## src/rtl/soc_sram_arb_pkg.sv

```systemverilog
// Shared types and helpers for the single-port SRAM arbiter.
// The tracking id is sized for the largest supported requester count (8).
package soc_sram_arb_pkg;

  localparam int NREQ_DEFAULT = 2;
  localparam int ID_W         = 3;

  function automatic int idx_width(input int n);
    return (n <= 2) ? 1 : $clog2(n);
  endfunction

  typedef struct packed {
    logic            pending;
    logic [ID_W-1:0] id;
  } rsp_track_t;

endpackage

```

## src/rtl/soc_sram_rr_arbiter.sv

```systemverilog
// Combinational round-robin pick: search starts at ptr_i and wraps modulo NREQ.
// The pointer register lives in the caller.
module soc_sram_rr_arbiter
  import soc_sram_arb_pkg::*;
#(
  parameter  int NREQ = NREQ_DEFAULT,
  localparam int IW   = idx_width(NREQ)
) (
  input  logic [NREQ-1:0] req_i,
  input  logic [IW-1:0]   ptr_i,
  output logic [NREQ-1:0] gnt_o,
  output logic [IW-1:0]   idx_o
);

  logic          found;
  logic [IW-1:0] cand;

  always_comb begin
    gnt_o = '0;
    idx_o = '0;
    found = 1'b0;
    cand  = '0;
    for (int k = 0; k < NREQ; k++) begin
      cand = IW'((int'(ptr_i) + k) % NREQ);
      if (!found && req_i[cand]) begin
        found       = 1'b1;
        gnt_o[cand] = 1'b1;
        idx_o       = cand;
      end
    end
  end

endmodule

```

## src/rtl/soc_sram_sp_arbiter.sv

```systemverilog
// Round-robin arbiter sharing one registered-output single-port SRAM among NREQ requesters.
// Every accepted transfer gets a single response strobe one cycle later carrying mem_dout.
module soc_sram_sp_arbiter
  import soc_sram_arb_pkg::*;
#(
  parameter int NREQ    = NREQ_DEFAULT,
  parameter int XLEN    = 32,
  parameter int SW      = XLEN / 8,
  parameter int WORD_AW = 30
) (
  input  logic                    clk,
  input  logic                    rst,
  input  logic [NREQ-1:0]         req_valid,
  output logic [NREQ-1:0]         req_ready,
  input  logic [NREQ-1:0]         req_we,
  input  logic [NREQ*WORD_AW-1:0] req_addr,
  input  logic [NREQ*XLEN-1:0]    req_wdata,
  input  logic [NREQ*SW-1:0]      req_sel,
  output logic [NREQ-1:0]         rsp_valid,
  output logic [XLEN-1:0]         rsp_rdata,
  output logic                    mem_ce,
  output logic                    mem_we,
  output logic                    mem_oe,
  output logic [WORD_AW-1:0]      mem_waddr,
  output logic [XLEN-1:0]         mem_din,
  output logic [SW-1:0]           mem_sel,
  input  logic [XLEN-1:0]         mem_dout
);

  localparam int IW = idx_width(NREQ);

  logic [IW-1:0]      ptr_q, ptr_d, gnt_idx;
  logic [NREQ-1:0]    gnt_raw, gnt;
  logic               grant;
  rsp_track_t         track_q, track_d;
  logic [WORD_AW-1:0] waddr_q, waddr_sel;
  logic [XLEN-1:0]    din_q, din_sel;
  logic               we_sel;
  logic [SW-1:0]      sel_sel;

  soc_sram_rr_arbiter #(.NREQ(NREQ)) u_rr (
    .req_i (req_valid),
    .ptr_i (ptr_q),
    .gnt_o (gnt_raw),
    .idx_o (gnt_idx)
  );

  // Grant is combinational, so it must be masked while reset is held.
  assign gnt       = rst ? '0 : gnt_raw;
  assign grant     = |gnt;
  assign req_ready = gnt;

  always_comb begin
    waddr_sel = waddr_q;
    din_sel   = din_q;
    we_sel    = 1'b0;
    sel_sel   = '0;
    for (int i = 0; i < NREQ; i++) begin
      if (gnt[i]) begin
        waddr_sel = req_addr[i*WORD_AW +: WORD_AW];
        din_sel   = req_wdata[i*XLEN +: XLEN];
        we_sel    = req_we[i];
        sel_sel   = req_sel[i*SW +: SW];
      end
    end
  end

  assign mem_ce    = grant;
  assign mem_oe    = grant;
  assign mem_we    = we_sel;
  assign mem_waddr = waddr_sel;
  assign mem_din   = din_sel;
  assign mem_sel   = sel_sel;

  always_comb begin
    ptr_d = ptr_q;
    if (grant) begin
      ptr_d = (gnt_idx == IW'(NREQ - 1)) ? '0 : gnt_idx + 1'b1;
    end
    track_d         = track_q;
    track_d.pending = grant;
    if (grant) begin
      track_d.id = ID_W'(gnt_idx);
    end
  end

  always_ff @(posedge clk or posedge rst) begin
    if (rst) begin
      ptr_q   <= '0;
      track_q <= '0;
      waddr_q <= '0;
      din_q   <= '0;
    end else begin
      ptr_q   <= ptr_d;
      track_q <= track_d;
      if (grant) begin
        waddr_q <= waddr_sel;
        din_q   <= din_sel;
      end
    end
  end

  always_comb begin
    rsp_valid = '0;
    for (int i = 0; i < NREQ; i++) begin
      rsp_valid[i] = track_q.pending && (track_q.id == ID_W'(i));
    end
    rsp_rdata = track_q.pending ? mem_dout : '0;
  end

endmodule
```

## config.mk

```make
export PLATFORM = asap7
export DESIGN_NAME = soc_sram_sp_arbiter
export DESIGN_NICKNAME = d
export VERILOG_FILES = /design/src/rtl/soc_sram_arb_pkg.sv /design/src/rtl/soc_sram_rr_arbiter.sv /design/src/rtl/soc_sram_sp_arbiter.sv
export SDC_FILE = /design/constraint.sdc
export NUM_CORES = 1
export LEC_CHECK = 0
export BUFFER_PORTS_ARGS = -buffer_cell BUFx2_ASAP7_75t_R
export CAP_MARGIN = 20
export CORE_UTILIZATION = 47
export CORNER = TC
export CTS_CLUSTER_DIAMETER = 8
export DETAILED_ROUTE_END_ITERATION = 12
export HOLD_SLACK_MARGIN = 8.0
export PLACE_DENSITY_LB_ADDON = 0.1
export SYNTH_ARGS = -nofsm -noshare
export SYNTH_HDL_FRONTEND = slang
export SYNTH_HIERARCHICAL = 1
export SYNTH_MINIMUM_KEEP_SIZE = 0
export SYNTH_SLANG_ARGS = --single-unit
```

## constraint.sdc

```tcl
# times in ps, capacitances in fF
create_clock -name clk -period 579 [get_ports clk]
set_input_delay 86.85 -clock clk [delete_from_list [all_inputs] [get_ports clk]]
set_output_delay 86.85 -clock clk [all_outputs]
set_load 10 [all_outputs]
```

# [Word-level counts from Yosys, hierarchy flattened]
# Index checks and enable logic that the tools add are counted.
[totals] regBits=65 in_bits=170 elab_cells=44
[classes] add_sub_neg=2 magnitude_cmp=4 mux=24 bitwise=1 n_reduce_logical=8
[ops] op="two-way mux 32 bit" count=3
[ops] op="two-way mux 30 bit" count=2
[ops] op="two-way mux 1 bit" count=12
[ops] op="two-way mux 4 bit" count=2
[ops] op="two-way mux 2 bit" count=3
[ops] op="logical AND 1 bit" count=5
[ops] op="less-than comparator 1 x 2 -> 1 bit, second input constant" count=2
[ops] op="zero test 3 bit" count=1
[ops] op="adder 1 bit, second input constant" count=2
[ops] op="demux 1 bit (select 1 bit)" count=2
[ops] op="greater-or-equal comparator 1 bit, second input constant" count=2
[ops] op="OR 2 bit" count=1
[ops] op="OR reduction 2 bit" count=1
[ops] op="zero test 1 bit" count=1

# [Longest topological paths before layout]
# Gate-level depths: netlist (run 1).
[logic_depth] depth_word=10 depth_mapped=8 ltp_nobuf=5

# [Cells and area by module]
# The synthesis (run 1) kept the hierarchy.
[by_module_without_submodules] mod="soc_sram_sp_arbiter" n_inst=1 cells_per_inst=491 area_per_inst_um2=63.977 seq_area_each_um2=24.640
[by_module_without_submodules] mod="soc_sram_rr_arbiter" n_inst=1 cells_per_inst=4 area_per_inst_um2=0.350 seq_area_each_um2=0.000

# [Worst setup path before layout (run 1)]
# OpenSTA, ideal clock, no wires.
[synth_path] kind="input -> output" start="in rst" end="out mem_sel[0]" t_arrival_ps=434.0 t_required_ps=492.2 setup_slack_ps=58.1 stages=4 path_buffers=2 path_cell_list="BUFx6f > BUFx2 > INVx1 > OA21x2"
[synth_via] elab_chain_len=3
[synth_rtl] item="start, declared" line_no="soc_sram_sp_arbiter.sv:12" source="input logic rst,"
[synth_rtl] item="two-way mux 2 bit (*)" line_no="soc_sram_sp_arbiter.sv:49" source="assign gnt = rst ? '0 : gnt_raw;"
[synth_rtl] item="two-way mux 4 bit" line_no="soc_sram_sp_arbiter.sv:59" source="if (gnt[i]) begin"
[synth_rtl] item="two-way mux 4 bit (*)" line_no="soc_sram_sp_arbiter.sv:59"
[synth_rtl] item="end, declared" line_no="soc_sram_sp_arbiter.sv:26" source="output logic [SW-1:0] mem_sel,"
# Mark *: on every way between the ends. The rest lies on a longest branch, timed or not.

# [Worst setup path in the final report (run 1)]
[layout_path] start="reg ptr_q" end="out mem_din[16]"
[layout_via] elab_chain_len=10 elab_cells_between_ends=24
[layout_rtl] item="start, declared" line_no="soc_sram_sp_arbiter.sv:32" source="logic [IW-1:0] ptr_q, ptr_d, gnt_idx;"
[layout_rtl] item="start signal, assigned" line_no="soc_sram_sp_arbiter.sv:94" source="ptr_q <= ptr_d;"
[layout_rtl] item="adder 1 bit (tied with other cells)" line_no="soc_sram_rr_arbiter.sv:24" source="cand = IW'((int'(ptr_i) + k) % NREQ);"
[layout_rtl] item="less-than comparator 1 x 2 -> 1 bit (not written as such) (tied with other cells)" line_no="soc_sram_rr_arbiter.sv:27" source="gnt_o[cand] = 1'b1;"
[layout_rtl] item="logical AND 1 bit (not written as such) / two-way mux 1 bit (equally long branches)" line_no="soc_sram_rr_arbiter.sv:27"
[layout_rtl] item="two-way mux 1 bit (not written as such) / demux 1 bit (select 1 bit) (equally long branches)" line_no="soc_sram_rr_arbiter.sv:27"
[layout_rtl] item="demux 1 bit (select 1 bit) / two-way mux 2 bit (equally long branches)" line_no="soc_sram_rr_arbiter.sv:27, soc_sram_rr_arbiter.sv:25"
[layout_rtl] item="OR 2 bit (no source line)"
[layout_rtl] item="two-way mux 2 bit (*)" line_no="soc_sram_rr_arbiter.sv:25" source="if (!found && req_i[cand]) begin"
[layout_rtl] item="net gnt_raw[0]" line_no="soc_sram_sp_arbiter.sv:33" source="logic [NREQ-1:0] gnt_raw, gnt;"
[layout_rtl] item="two-way mux 2 bit (*)" line_no="soc_sram_sp_arbiter.sv:49"
[layout_rtl] item="two-way mux 32 bit (*) (2 in a row)" line_no="soc_sram_sp_arbiter.sv:59"
[layout_rtl] item="end, declared" line_no="soc_sram_sp_arbiter.sv:25" source="output logic [XLEN-1:0] mem_din,"
# The timed path passes the listed nets; every way through them passes the cells marked *. The select of a mux whose other input is x is not followed.

==> results of run 1 <==
## per-stage QoR
| step | total power (µW) | util, % | instance area, µm² | hold WS [ps] | std cells |
|---|---|---|---|---|---|
| 2_1_floorplan | 419.8 | - | 67.13 | 68.95 | 559 |
| 4_1_cts | 570.2 | 64.31 | 87.09 | 75.32 | 888 |
| 3_5_place_dp | 478.0 | 63.08 | 85.42 | 75.69 | 873 |
| 5_1_grt | 584.4 | 64.31 | 87.09 | 74.17 | 888 |
| 6_report | 568.0 | 64.31 | 87.09 | 76.19 | 888 |
| 3_3_place_gp | 476.1 | 63.08 | 85.42 | 71.70 | 873 |
## flip-flops by register name, summed over array words and instances (netlist names)
name and cells:
din_q 32, ptr_q 1, track_q 2, waddr_q 30
## logic make-up after synthesis
kind of cell	count (synthesis)	share of synthesized area, %
flip-flops	65	38.30
AO/OA/AOI/OAI	134	24.12
buffers and inverters	122	12.40
AND/OR/NAND/NOR	173	25.11
other	1	0.06800
## critical path: cells and delay by family (launching register included)
| family | cells | cell delay, ps |
|---|---|---|
| flops | 1 | 64 |
| compound gates | 2 | 83 |
| buf+inv | 3 | 133 |
| simple gates | 1 | 61 |
## layout make-up
type	instances	area, µm²	area share [%]
Multi-Input combinational cell	307	31.67	36.36
Sequential cell	65	24.64	28.29
Timing Repair Buffer	281	20.66	23.72
Inverter	69	3.106	3.566
Tie cell	65	2.843	3.265
Tap cell	86	2.508	2.880
Clock buffer	13	1.516	1.741
Clock inverter	2	0.1458	0.1674
## power by group through the flow
stage	Sequential [µW]	Combinational, µW	Clock, µW
after CTS	165	311	94.5
after global placement	167	309	0
after floorplan	167	253	0
final	164	311	92.6
after global routing	166	320	98.5
after detailed placement	168	310	0
## routing by layer
| layer | up-vias | share of wire, % | global-route usage [%] |
|---|---|---|---|
| M2 | 3250 | 33 | 24.66 |
| M6 | 0 | 0 | 0 |
| M4 | 177 | 14 | 5.682 |
| M7 | - | 0 | 0 |
| M3 | 606 | 46 | 22.55 |
| M5 | 0 | 6.9 | 5.279 |
| M1 | 2355 | - | - |
## path summary, 6_finish.rpt
path | slack (ps) | startpoint | cells after the start | to
worst min register to register | 76 | ptr_q | 2 | ptr_q
min in group asynchronous | 150 | rst | 3 | din_q[30]
worst max register to register | 260 | ptr_q | 5 | din_q[5]
max in group asynchronous | 264 | rst | 4 | waddr_q[14]
worst min-delay path | 76 | ptr_q | 2 | ptr_q
worst max-delay path | 80 | ptr_q | 6 | mem_din[16]
## cell usage in the layout, fill, tap and decap left out, drive strengths merged
cell       count
AND3           5
OA211        124
INV           71
TIEHI         65
OR4           62
BUF          294
AND2          40
NOR2           3
AOI21          2
OA21           8
OR3           63
DFFASRHQN     65
==> impl_results.md, run 1 <==
- First-pass GRT wire length: 2920 µm
- Top post-synthesis cells by count: OA211x2 (124), INVx1 (66), DFFASRHQNx1 (65)
- Synth area leader: DFFASRHQNx1
- Least-Margin Pin Slew: 185.9 ps
- Ratio of cells with drive above 1 in the final layout: 59.10%
- Drt total wl: 1868 µm
- Largest net degree at the start of global routing: 68
- Async SR Flop Fraction: 100.0%
- Synth top area share: 38.30%
- Internal: 313.5 µW
- CP Max Fanout: 62
- Crit. End Element: primary output
- Psw: 254.4 µW
- Yosys warns: 33
- Most common cell in the synthesized netlist: OA211x2
- Final count of negative-setup-slack endpoints: 0
- Vias in the first global route: 5928
- Clock Tree Buf Depth: 2
- Slowest stage delay, CP: 80 ps
- Final Skew: 2.907 ps
- Area grow syn2layout: 35.38%
- Site row count: 43
- Seq cells post-synth: 65
- Combinational Power Share: 54.7%
- Num CTS Buffers: 9
- Worst path slowest cell: INVx3
- WS Path Type: flip-flop to primary output
- Post-synthesis cell count: 495
- Relative max-transition margin: 41.90%
- # IOs: 275
- DR WL/cell: 2.104 µm
- Power density cells: 6523 nW/µm²
- CP Launch Type: flip-flop
- Routed M2 length: 620 µm
- Core region area: 135.4 µm²
- Seq pwr share: 28.9%
- CTS root buf: BUFx4
- Maxcap violations: 0
- Max Transition Viols Final: 0
- Die area: 187.6 µm²
- Die Ht: 13.70 µm
- Switch share: 44.79%
- Ys flop type: DFFASRHQNx1
- Final GP Congestion: 0.6207
- Global Route Usage Sum: 11.80%
- Filler cell count: 780
- Die W: 13.70 µm
- CTS tree: built
- Fmax: 2002 MHz
- Drt pass-1 iters: 4
- Status: completed
- Final hold vios: 0
- Leakage: 0.06363 µW
- Clock network fraction of design power: 16.3%
- DRC violations left: 0
- Clock sink total: 65
- Clock Latency Late Sink: 61 ps
- WP data arrival: 413 ps
- Initial drt markers: 193
- DP Worst Slack: 118.2 ps
- Setup_tns: 0 ps
- # resized after CTS: 0
- DRT antenna net count: 0
- Total number of vias: 6388
- GRT overflow: 0
- Routed vias/inst: 7.194
- # port buffers: 274
- Post-CTS Hold Buffers: 0
- Crit path time final: 499.5 ps
- Htree depth: 3
- M4 routed WL: 261 µm
- Antenna diodes: 0
- Syn Std Cell Area: 64.33 µm²
- Cell Chain, Critical Path: INVx1 > AOI21x1 > INVx3 > OR4x1 > OA211x2 > BUFx2
- Sequential share of the synthesized area: 38.30%
- Nets: 968
- Initial Util: 47.50%
- Peak supply drop: 2.492 mV
- Routed wl M3: 857 µm
- Clk slew on worst S/H paths: 20 ps
- Post-Synthesis Mean Instance Area: 0.1300 µm²
- DP HPWL: 1398 µm
- Synth unique cells: 19
- RSZ-0062 raised after global routing: false
- Buffer count from post-CTS setup fixing: 0
- Post-route worst setup slack: 79.51 ps
- Largest cells by area after synthesis: DFFASRHQNx1 (38%), OA211x2 (22%), OR4x1 (9.8%)
- Final period utilization: 86.27%
- Worst Path Required: 492 ps
- HP Class: flip-flop to flip-flop
Note: power is estimated with default switching activity, not from simulation.
==> inputs of run 2 (changes only) <==
--- a/config.mk
+++ b/config.mk
@@ -5,9 +5,10 @@
 export SDC_FILE = /design/constraint.sdc
 export NUM_CORES = 1
 export LEC_CHECK = 0
+export ABC_AREA = 1
 export BUFFER_PORTS_ARGS = -buffer_cell BUFx2_ASAP7_75t_R
 export CAP_MARGIN = 20
-export CORE_UTILIZATION = 47
+export CORE_UTILIZATION = 50
 export CORNER = TC
 export CTS_CLUSTER_DIAMETER = 8
 export DETAILED_ROUTE_END_ITERATION = 12
==> run 2 against run 1 <==
Effect of this change: clock skew shrank 0.59 ps; wire length shrank 7.4%; clock power shrank 3.6%; synthesized cell count grew 41%; maximum frequency shrank 1.5%; register-to-register slack lost 8 ps; sequential share of layout area shrank 5.5 points; critical path type unchanged; critical endpoint is now mem_din[18]; largest power group unchanged; highest routed layer unchanged.
==> impl_results.md, run 2 <==
- First-pass GRT wire length: 2807 µm (-3.9%)
- Largest regs: din_q (32), waddr_q (30), track_q (2)
- Final GP Congestion: 0.5514 (-11%)
- Sequential share of the synthesized area: 29.61% (-8.7 points)
- Drt total wl: 1730 µm (-7.4%)
- Largest net degree at the start of global routing: 69 (+1.5%)
- Synth area leader: DFFASRHQNx1
- CP Max Fanout: 67 (+8.1%)
- Post-CTS Hold Buffers: 0 (unchanged)
- Crit. End Element: primary output
- DR WL/cell: 1.553 µm (-26%)
- Ratio of cells with drive above 1 in the final layout: 31.57% (-28 points)
- # IOs: 275 (unchanged)
- Max Transition Viols Final: 0 (unchanged)
- Peak supply drop: 1.614 mV (-35%)
- Antenna diodes: 0 (unchanged)
- Total number of vias: 6244 (-2.3%)
- Setup_tns: 0 ps (unchanged)
- Clock Tree Buf Depth: 2 (unchanged)
- # resized after CTS: 0 (unchanged)
- Crit path time final: 507.0 ps (+7.530 ps)
- Routed wl M3: 733 µm (-14%)
- GRT overflow: 0 (unchanged)
- Final period utilization: 87.57% (+1.3 points)
- M4 routed WL: 195 µm (-25%)
- Power density cells: 5583 nW/µm² (-14%)
- Area grow syn2layout: 29.68%
- DP HPWL: 1351 µm (-3.3%)
- DRT antenna net count: 0 (unchanged)
- CP Launch Type: flip-flop
- Top post-synthesis cells by count: NAND2x1 (167), INVx1 (165), NAND3x1 (124)
- Yosys warns: 33 (unchanged)
- Async SR Flop Fraction: 100.0% (unchanged)
- Site row count: 47 (+9.3%)
- Die area: 222.0 µm² (+18%)
- Largest cells by area after synthesis: DFFASRHQNx1 (30%), NAND3x1 (24%), NAND2x1 (18%)
- Final hold vios: 0 (unchanged)
- Routed vias/inst: 5.605 (-22%)
- HP Class: input pin to flip-flop
- Core region area: 163.1 µm² (+20%)
- Worst setup startpoint: ptr_q
- Initial Util: 51.03% (+3.5 points)
- CTS tree: built
- Reg-to-reg startpoint: ptr_q
- Relative max-transition margin: 25.27% (-17 points)
- Worst Path Required: 492 ps (about the same)
- Commonest non-fill, non-tap cell in the layout: BUFx2
- Seq cells post-synth: 65 (unchanged)
- WS Path Type: flip-flop to primary output
- Drt pass-1 iters: 4 (unchanged)
- Final count of negative-setup-slack endpoints: 0 (unchanged)
- Synth unique cells: 17 (-2)
- Max layer used: M5
- Die W: 14.90 µm (+8.8%)
- Buffer count from post-CTS setup fixing: 0 (unchanged)
- Post-synthesis cell count: 696 (+41%)
- Syn Std Cell Area: 83.22 µm² (+29%)
- Synth top area share: 29.61% (-8.7 points)
- Global Route Usage Sum: 9.707% (-2.1 points)
- Final Skew: 2.320 ps (-0.5865 ps)
- Ys flop type: DFFASRHQNx1
- WHS: 53.05 ps (-23.14 ps)
- Nets: 1188 (+23%)
- Biggest register: din_q
- Leakage: 0.06856 µW (+7.8%)
- CTS root buf: BUFx4
- Hold Crit Start: req_wdata[43]
- # port buffers: 274 (unchanged)
- Status: completed
- Least-Margin Pin Slew: 239.1 ps (+53.23 ps)
- Num CTS Buffers: 9 (unchanged)
- Clock Latency Late Sink: 59 ps (-2 ps)
- DRC violations left: 0 (unchanged)
- Filler cell count: 1011 (+30%)
- Maxcap violations: 0 (unchanged)
- Clock sink total: 65 (unchanged)
- RSZ-0062 raised after global routing: false
- Most frequent cells in the layout: BUFx2 (275), NAND2x1 (167), INVx1 (165)
- Clk slew on worst S/H paths: 21 ps (about the same)
- Vias in the first global route: 6075 (+2.5%)
- WP data arrival: 420 ps (+8 ps)
- Max reg flops: 32 (unchanged)
- Fmax: 1972 MHz (-1.5%)
- Die Ht: 14.90 µm (+8.8%)
- Most common cell in the synthesized netlist: NAND2x1
- Post-Synthesis Mean Instance Area: 0.1196 µm² (-8.0%)
- Routed M2 length: 641 µm (+3.4%)
- Htree depth: 3 (unchanged)
- Initial drt markers: 127 (-34%)
run 2: cell types whose count changed after synthesis, moves of 5 or more:
cell and change:
NAND3x1 +124, OA211x2 -124, AND2x2 -40, OA21x2 -8, OR4x1 -62, INVx1 +99
NOR2x1 +101, NAND2x1 +167, NAND2x2 +20, AO22x1 +5, OR3x1 -63, AND3x1 -5
BUFx2 -15
run 2: per-layer routing:
| metal | GRT usage (%) | vias up |
|---|---|---|
| M1 | - | 2600 |
| M2 | 20.76 | 3071 |
| M3 | 17.50 | 397 |
| M4 | 4.389 | 176 |
| M5 | 5.449 | 0 |
| M6 | 0 | 0 |
| M7 | 0 | - |
run 2: power breakdown:
part / switching (µW) / leakage (µW) / internal, µW
sequential: 8.30 / 0.0111 / 148
clock: 42.5 / 0.00186 / 46.8
combinational: 258 / 0.0556 / 99.2
run 2: area by class of cell:
type                       instances  area, µm²  share of cell area, %
multi-input combinational        425      47.87                  44.35
clock buffer                      13      1.516                  1.405
timing repair buffer             282      20.79                  19.27
tap                               94      2.741                  2.540
inverter                         170      7.523                  6.971
tie                               65      2.843                  2.634
sequential                        65      24.64                  22.83
run 2: final timing paths:
kind,end,cells after the start,slack [ps]
min in group asynchronous,din_q[14],3,93
max,mem_din[18],8,72
max in group asynchronous,waddr_q[20],3,429
min,din_q[11],3,53
max reg2reg,din_q[18],7,252
min reg2reg,track_q[0],1,64
run 2: worst max-delay path: stages (launching register included):
cell and delay, ps:
DFFASRHQNx1 59, INVx1 26, INVx2 11, AOI21x1 23
OAI21x1 16, BUFx6f 47, NAND2x1 64, NAND3x1 15
BUFx2 39
run 2: kinds of logic after synthesis:
logic type	share of synthesized area, %
AND/OR/NAND/NOR	56.03
AO/OA/AOI/OAI	1.489
buffers and inverters	12.82
flip-flops	29.61
other	0.05256
run 2: stage by stage:
stage | instances | util [%] | power, µW | instance area [µm²] | worst slack [ps]
after floorplan | 760 | - | 450.7 | 86.02 | 130.0
after global placement | 1101 | 65.24 | 516.5 | 106.4 | 137.6
after detailed placement | 1101 | 65.24 | 518.0 | 106.4 | 135.5
after CTS | 1114 | 66.17 | 607.0 | 107.9 | 88.22
after global routing | 1114 | 66.17 | 624.1 | 107.9 | 65.34
final | 1114 | 66.17 | 602.5 | 107.9 | 71.98
==> inputs of run 3 (changes only) <==
--- a/config.mk
+++ b/config.mk
@@ -6,13 +6,14 @@
 export NUM_CORES = 1
 export LEC_CHECK = 0
 export ABC_AREA = 1
-export BUFFER_PORTS_ARGS = -buffer_cell BUFx2_ASAP7_75t_R
+export ABC_CLOCK_PERIOD_IN_PS = 579
 export CAP_MARGIN = 20
 export CORE_UTILIZATION = 50
 export CORNER = TC
 export CTS_CLUSTER_DIAMETER = 8
 export DETAILED_ROUTE_END_ITERATION = 12
-export HOLD_SLACK_MARGIN = 8.0
+export DONT_BUFFER_PORTS = 1
+export HOLD_SLACK_MARGIN = 15.0
 export PLACE_DENSITY_LB_ADDON = 0.1
 export SYNTH_ARGS = -nofsm -noshare
 export SYNTH_HDL_FRONTEND = slang
==> run 3 against run 2 <==
Effect of this change: wire length decreased by 2.9%; non-clock buffer count decreased by 274; worst hold slack got worse by 19 ps; maximum frequency increased by 0.72%; clock power increased by 23%; combinational power decreased by 15%; sequential power about the same; cell count decreased by 24%; setup slack improved by 3.6 ps; global-route usage decreased by 0.45 points; design area decreased by 18%; utilization decreased by 12 points; critical path type unchanged; critical endpoint is now mem_din[25].
==> impl_results.md, run 3 (synthesized netlist as in run 2, its figures left out) <==
- Status: completed
- Vias in the first global route: 5333 (-12%)
- DRC violations left: 0 (unchanged)
- Ratio of cells with drive above 1 in the final layout: 6.684% (-25 points)
- Max reg flops: 32 (unchanged)
- Final hold vios: 0 (unchanged)
- HP Class: input pin to flip-flop
- Drt total wl: 1679 µm (-2.9%)
- Largest regs: din_q (32), waddr_q (30), track_q (2)
- Die area: 222.0 µm² (unchanged)
- Relative max-transition margin: 29.60% (+4.3 points)
- Antenna diodes: 0 (unchanged)
- Power density cells: 6420 nW/µm² (+15%)
- Die W: 14.90 µm (unchanged)
- Crit path time final: 503.4 ps (-3.628 ps)
- Buffer count from post-CTS setup fixing: 0 (unchanged)
- Global Route Usage Sum: 9.255% (-0.45 points)
- Total number of vias: 5335 (-15%)
- Commonest non-fill, non-tap cell in the layout: NAND2x1
- Max layer used: M5
- Htree depth: 3 (unchanged)
- CTS tree: built
- Leakage: 0.04960 µW (-28%)
- Initial Util: 51.03% (unchanged)
- # IOs: 275 (unchanged)
- GRT overflow: 0 (unchanged)
- Final period utilization: 86.94% (-0.63 points)
- Crit. End Element: primary output
- Most frequent cells in the layout: NAND2x1 (167), INVx1 (165), NAND3x1 (124)
- Fmax: 1987 MHz (+0.72%)
- M4 routed WL: 223 µm (+14%)
- Drt pass-1 iters: 4 (unchanged)
- CP Launch Type: flip-flop
- WP data arrival: 417 ps (-4 ps)
- Area grow syn2layout: 6.517%
- Layout Utilization: 54.35% (-12 points)
- Clk slew on worst S/H paths: 21 ps (about the same)
- Nets: 914 (-23%)
- Final Skew: 3.435 ps (+1.115 ps)
- WS Path Type: flip-flop to primary output
- Clock sink total: 65 (unchanged)
- Largest net degree at the start of global routing: 70 (+1.4%)
- Routed wl M3: 712 µm (-2.9%)
- Final GP Congestion: 0.5403 (-2.0%)
- Clock Latency Late Sink: 62 ps (+2 ps)
- DP HPWL: 1297 µm (-4.0%)
- Max Transition Viols Final: 0 (unchanged)
- Maxcap violations: 0 (unchanged)
- Setup_tns: 0 ps (unchanged)
- Biggest register: din_q
- First-pass GRT wire length: 2632 µm (-6.2%)
- Peak supply drop: 1.301 mV (-19%)
- DRT antenna net count: 0 (unchanged)
- Final count of negative-setup-slack endpoints: 0 (unchanged)
- CTS root buf: BUFx4
- Routed M2 length: 572 µm (-11%)
- Site row count: 47 (unchanged)
- Die Ht: 14.90 µm (unchanged)
- Clock Tree Buf Depth: 2 (unchanged)
- CP Max Fanout: 25 (-63%)
- Routed vias/inst: 6.336 (+13%)
- Post-CTS Hold Buffers: 0 (unchanged)
- # port buffers: 0 (-100%)
- # resized after CTS: 0 (unchanged)
- Least-Margin Pin Slew: 225.3 ps (-13.85 ps)
- Core region area: 163.1 µm² (unchanged)
- RSZ-0062 raised after global routing: false
- Num CTS Buffers: 9 (unchanged)
- Initial drt markers: 110 (-13%)
- DR WL/cell: 1.994 µm (+28%)
- Worst Path Required: 492 ps (about the same)
==> run 3: cell types whose count changed in the layout (fill, tap and decap cells not counted) <==
| cell | change |
|---|---|
| BUFx2 | -274 |
| BUFx10 | +5 |
| BUFx6f | +2 |
| BUFx8 | -2 |
| BUFx3 | -3 |
==> run 3: layout make-up <==
| type | instances | area [µm²] |
|---|---|---|
| inverters | 170 | 7.523 |
| repair buffers | 8 | 1.050 |
| multi-input cells | 425 | 47.87 |
| fillers | 937 | 74.45 |
| well taps | 94 | 2.741 |
| flip-flops and latches | 65 | 24.64 |
| tie cells | 65 | 2.843 |
| clock buffers | 15 | 1.983 |
==> run 3: final timing paths <==
| path | cells past startpoint | slack (ps) | from | to |
|---|---|---|---|---|
| worst max-delay path | 8 | 76 | ptr_q | mem_din[25] |
| worst min-delay path | 2 | 35 | req_wdata[46] | din_q[14] |
| worst max register to register | 6 | 222 | ptr_q | track_q[3] |
| worst min register to register | 1 | 64 | track_q[0] | track_q[0] |
| max in group asynchronous | 2 | 458 | rst | waddr_q[15] |
| min in group asynchronous | 2 | 55 | rst | din_q[22] |
==> run 3: through the flow <==
stage          worst slack, ps  power [µW]  instances  instance area (µm²)  hold slack, ps
3_5_place_dp             143.0       464.9        827                86.66           65.34
6_report                 75.61       569.1        842                88.65           34.54
5_1_grt                  54.40       588.6        842                88.65           28.80
2_1_floorplan            130.0       450.7        760                86.02           60.49
4_1_cts                  75.00       574.3        842                88.65           31.20
3_3_place_gp             144.5       462.3        827                86.66           63.67
==> run 3: report_power, final <==
| group | internal (µW) | leakage [µW] | switching (µW) |
|---|---|---|---|
| combinational | 58.4 | 0.0359 | 243 |
| clock | 64.0 | 0.00261 | 45.5 |
| sequential | 148 | 0.0111 | 10.1 |
==> run 3: per-layer routing <==
| metal | vias up | track usage (%) |
|---|---|---|
| M7 | - | 0 |
| M6 | 0 | 0 |
| M5 | 0 | 5.614 |
| M4 | 178 | 5.623 |
| M3 | 395 | 16.57 |
| M2 | 2708 | 18.22 |
| M1 | 2054 | - |
==> run 3: worst max-delay path, stage by stage (launching register included) <==
cell and delay, ps:
DFFASRHQNx1 57, INVx1 24, INVx2 11, AOI21x1 23, INVx2 14, NOR2x2 65, BUFx6f 56, NAND2x1 26
NAND3x1 60
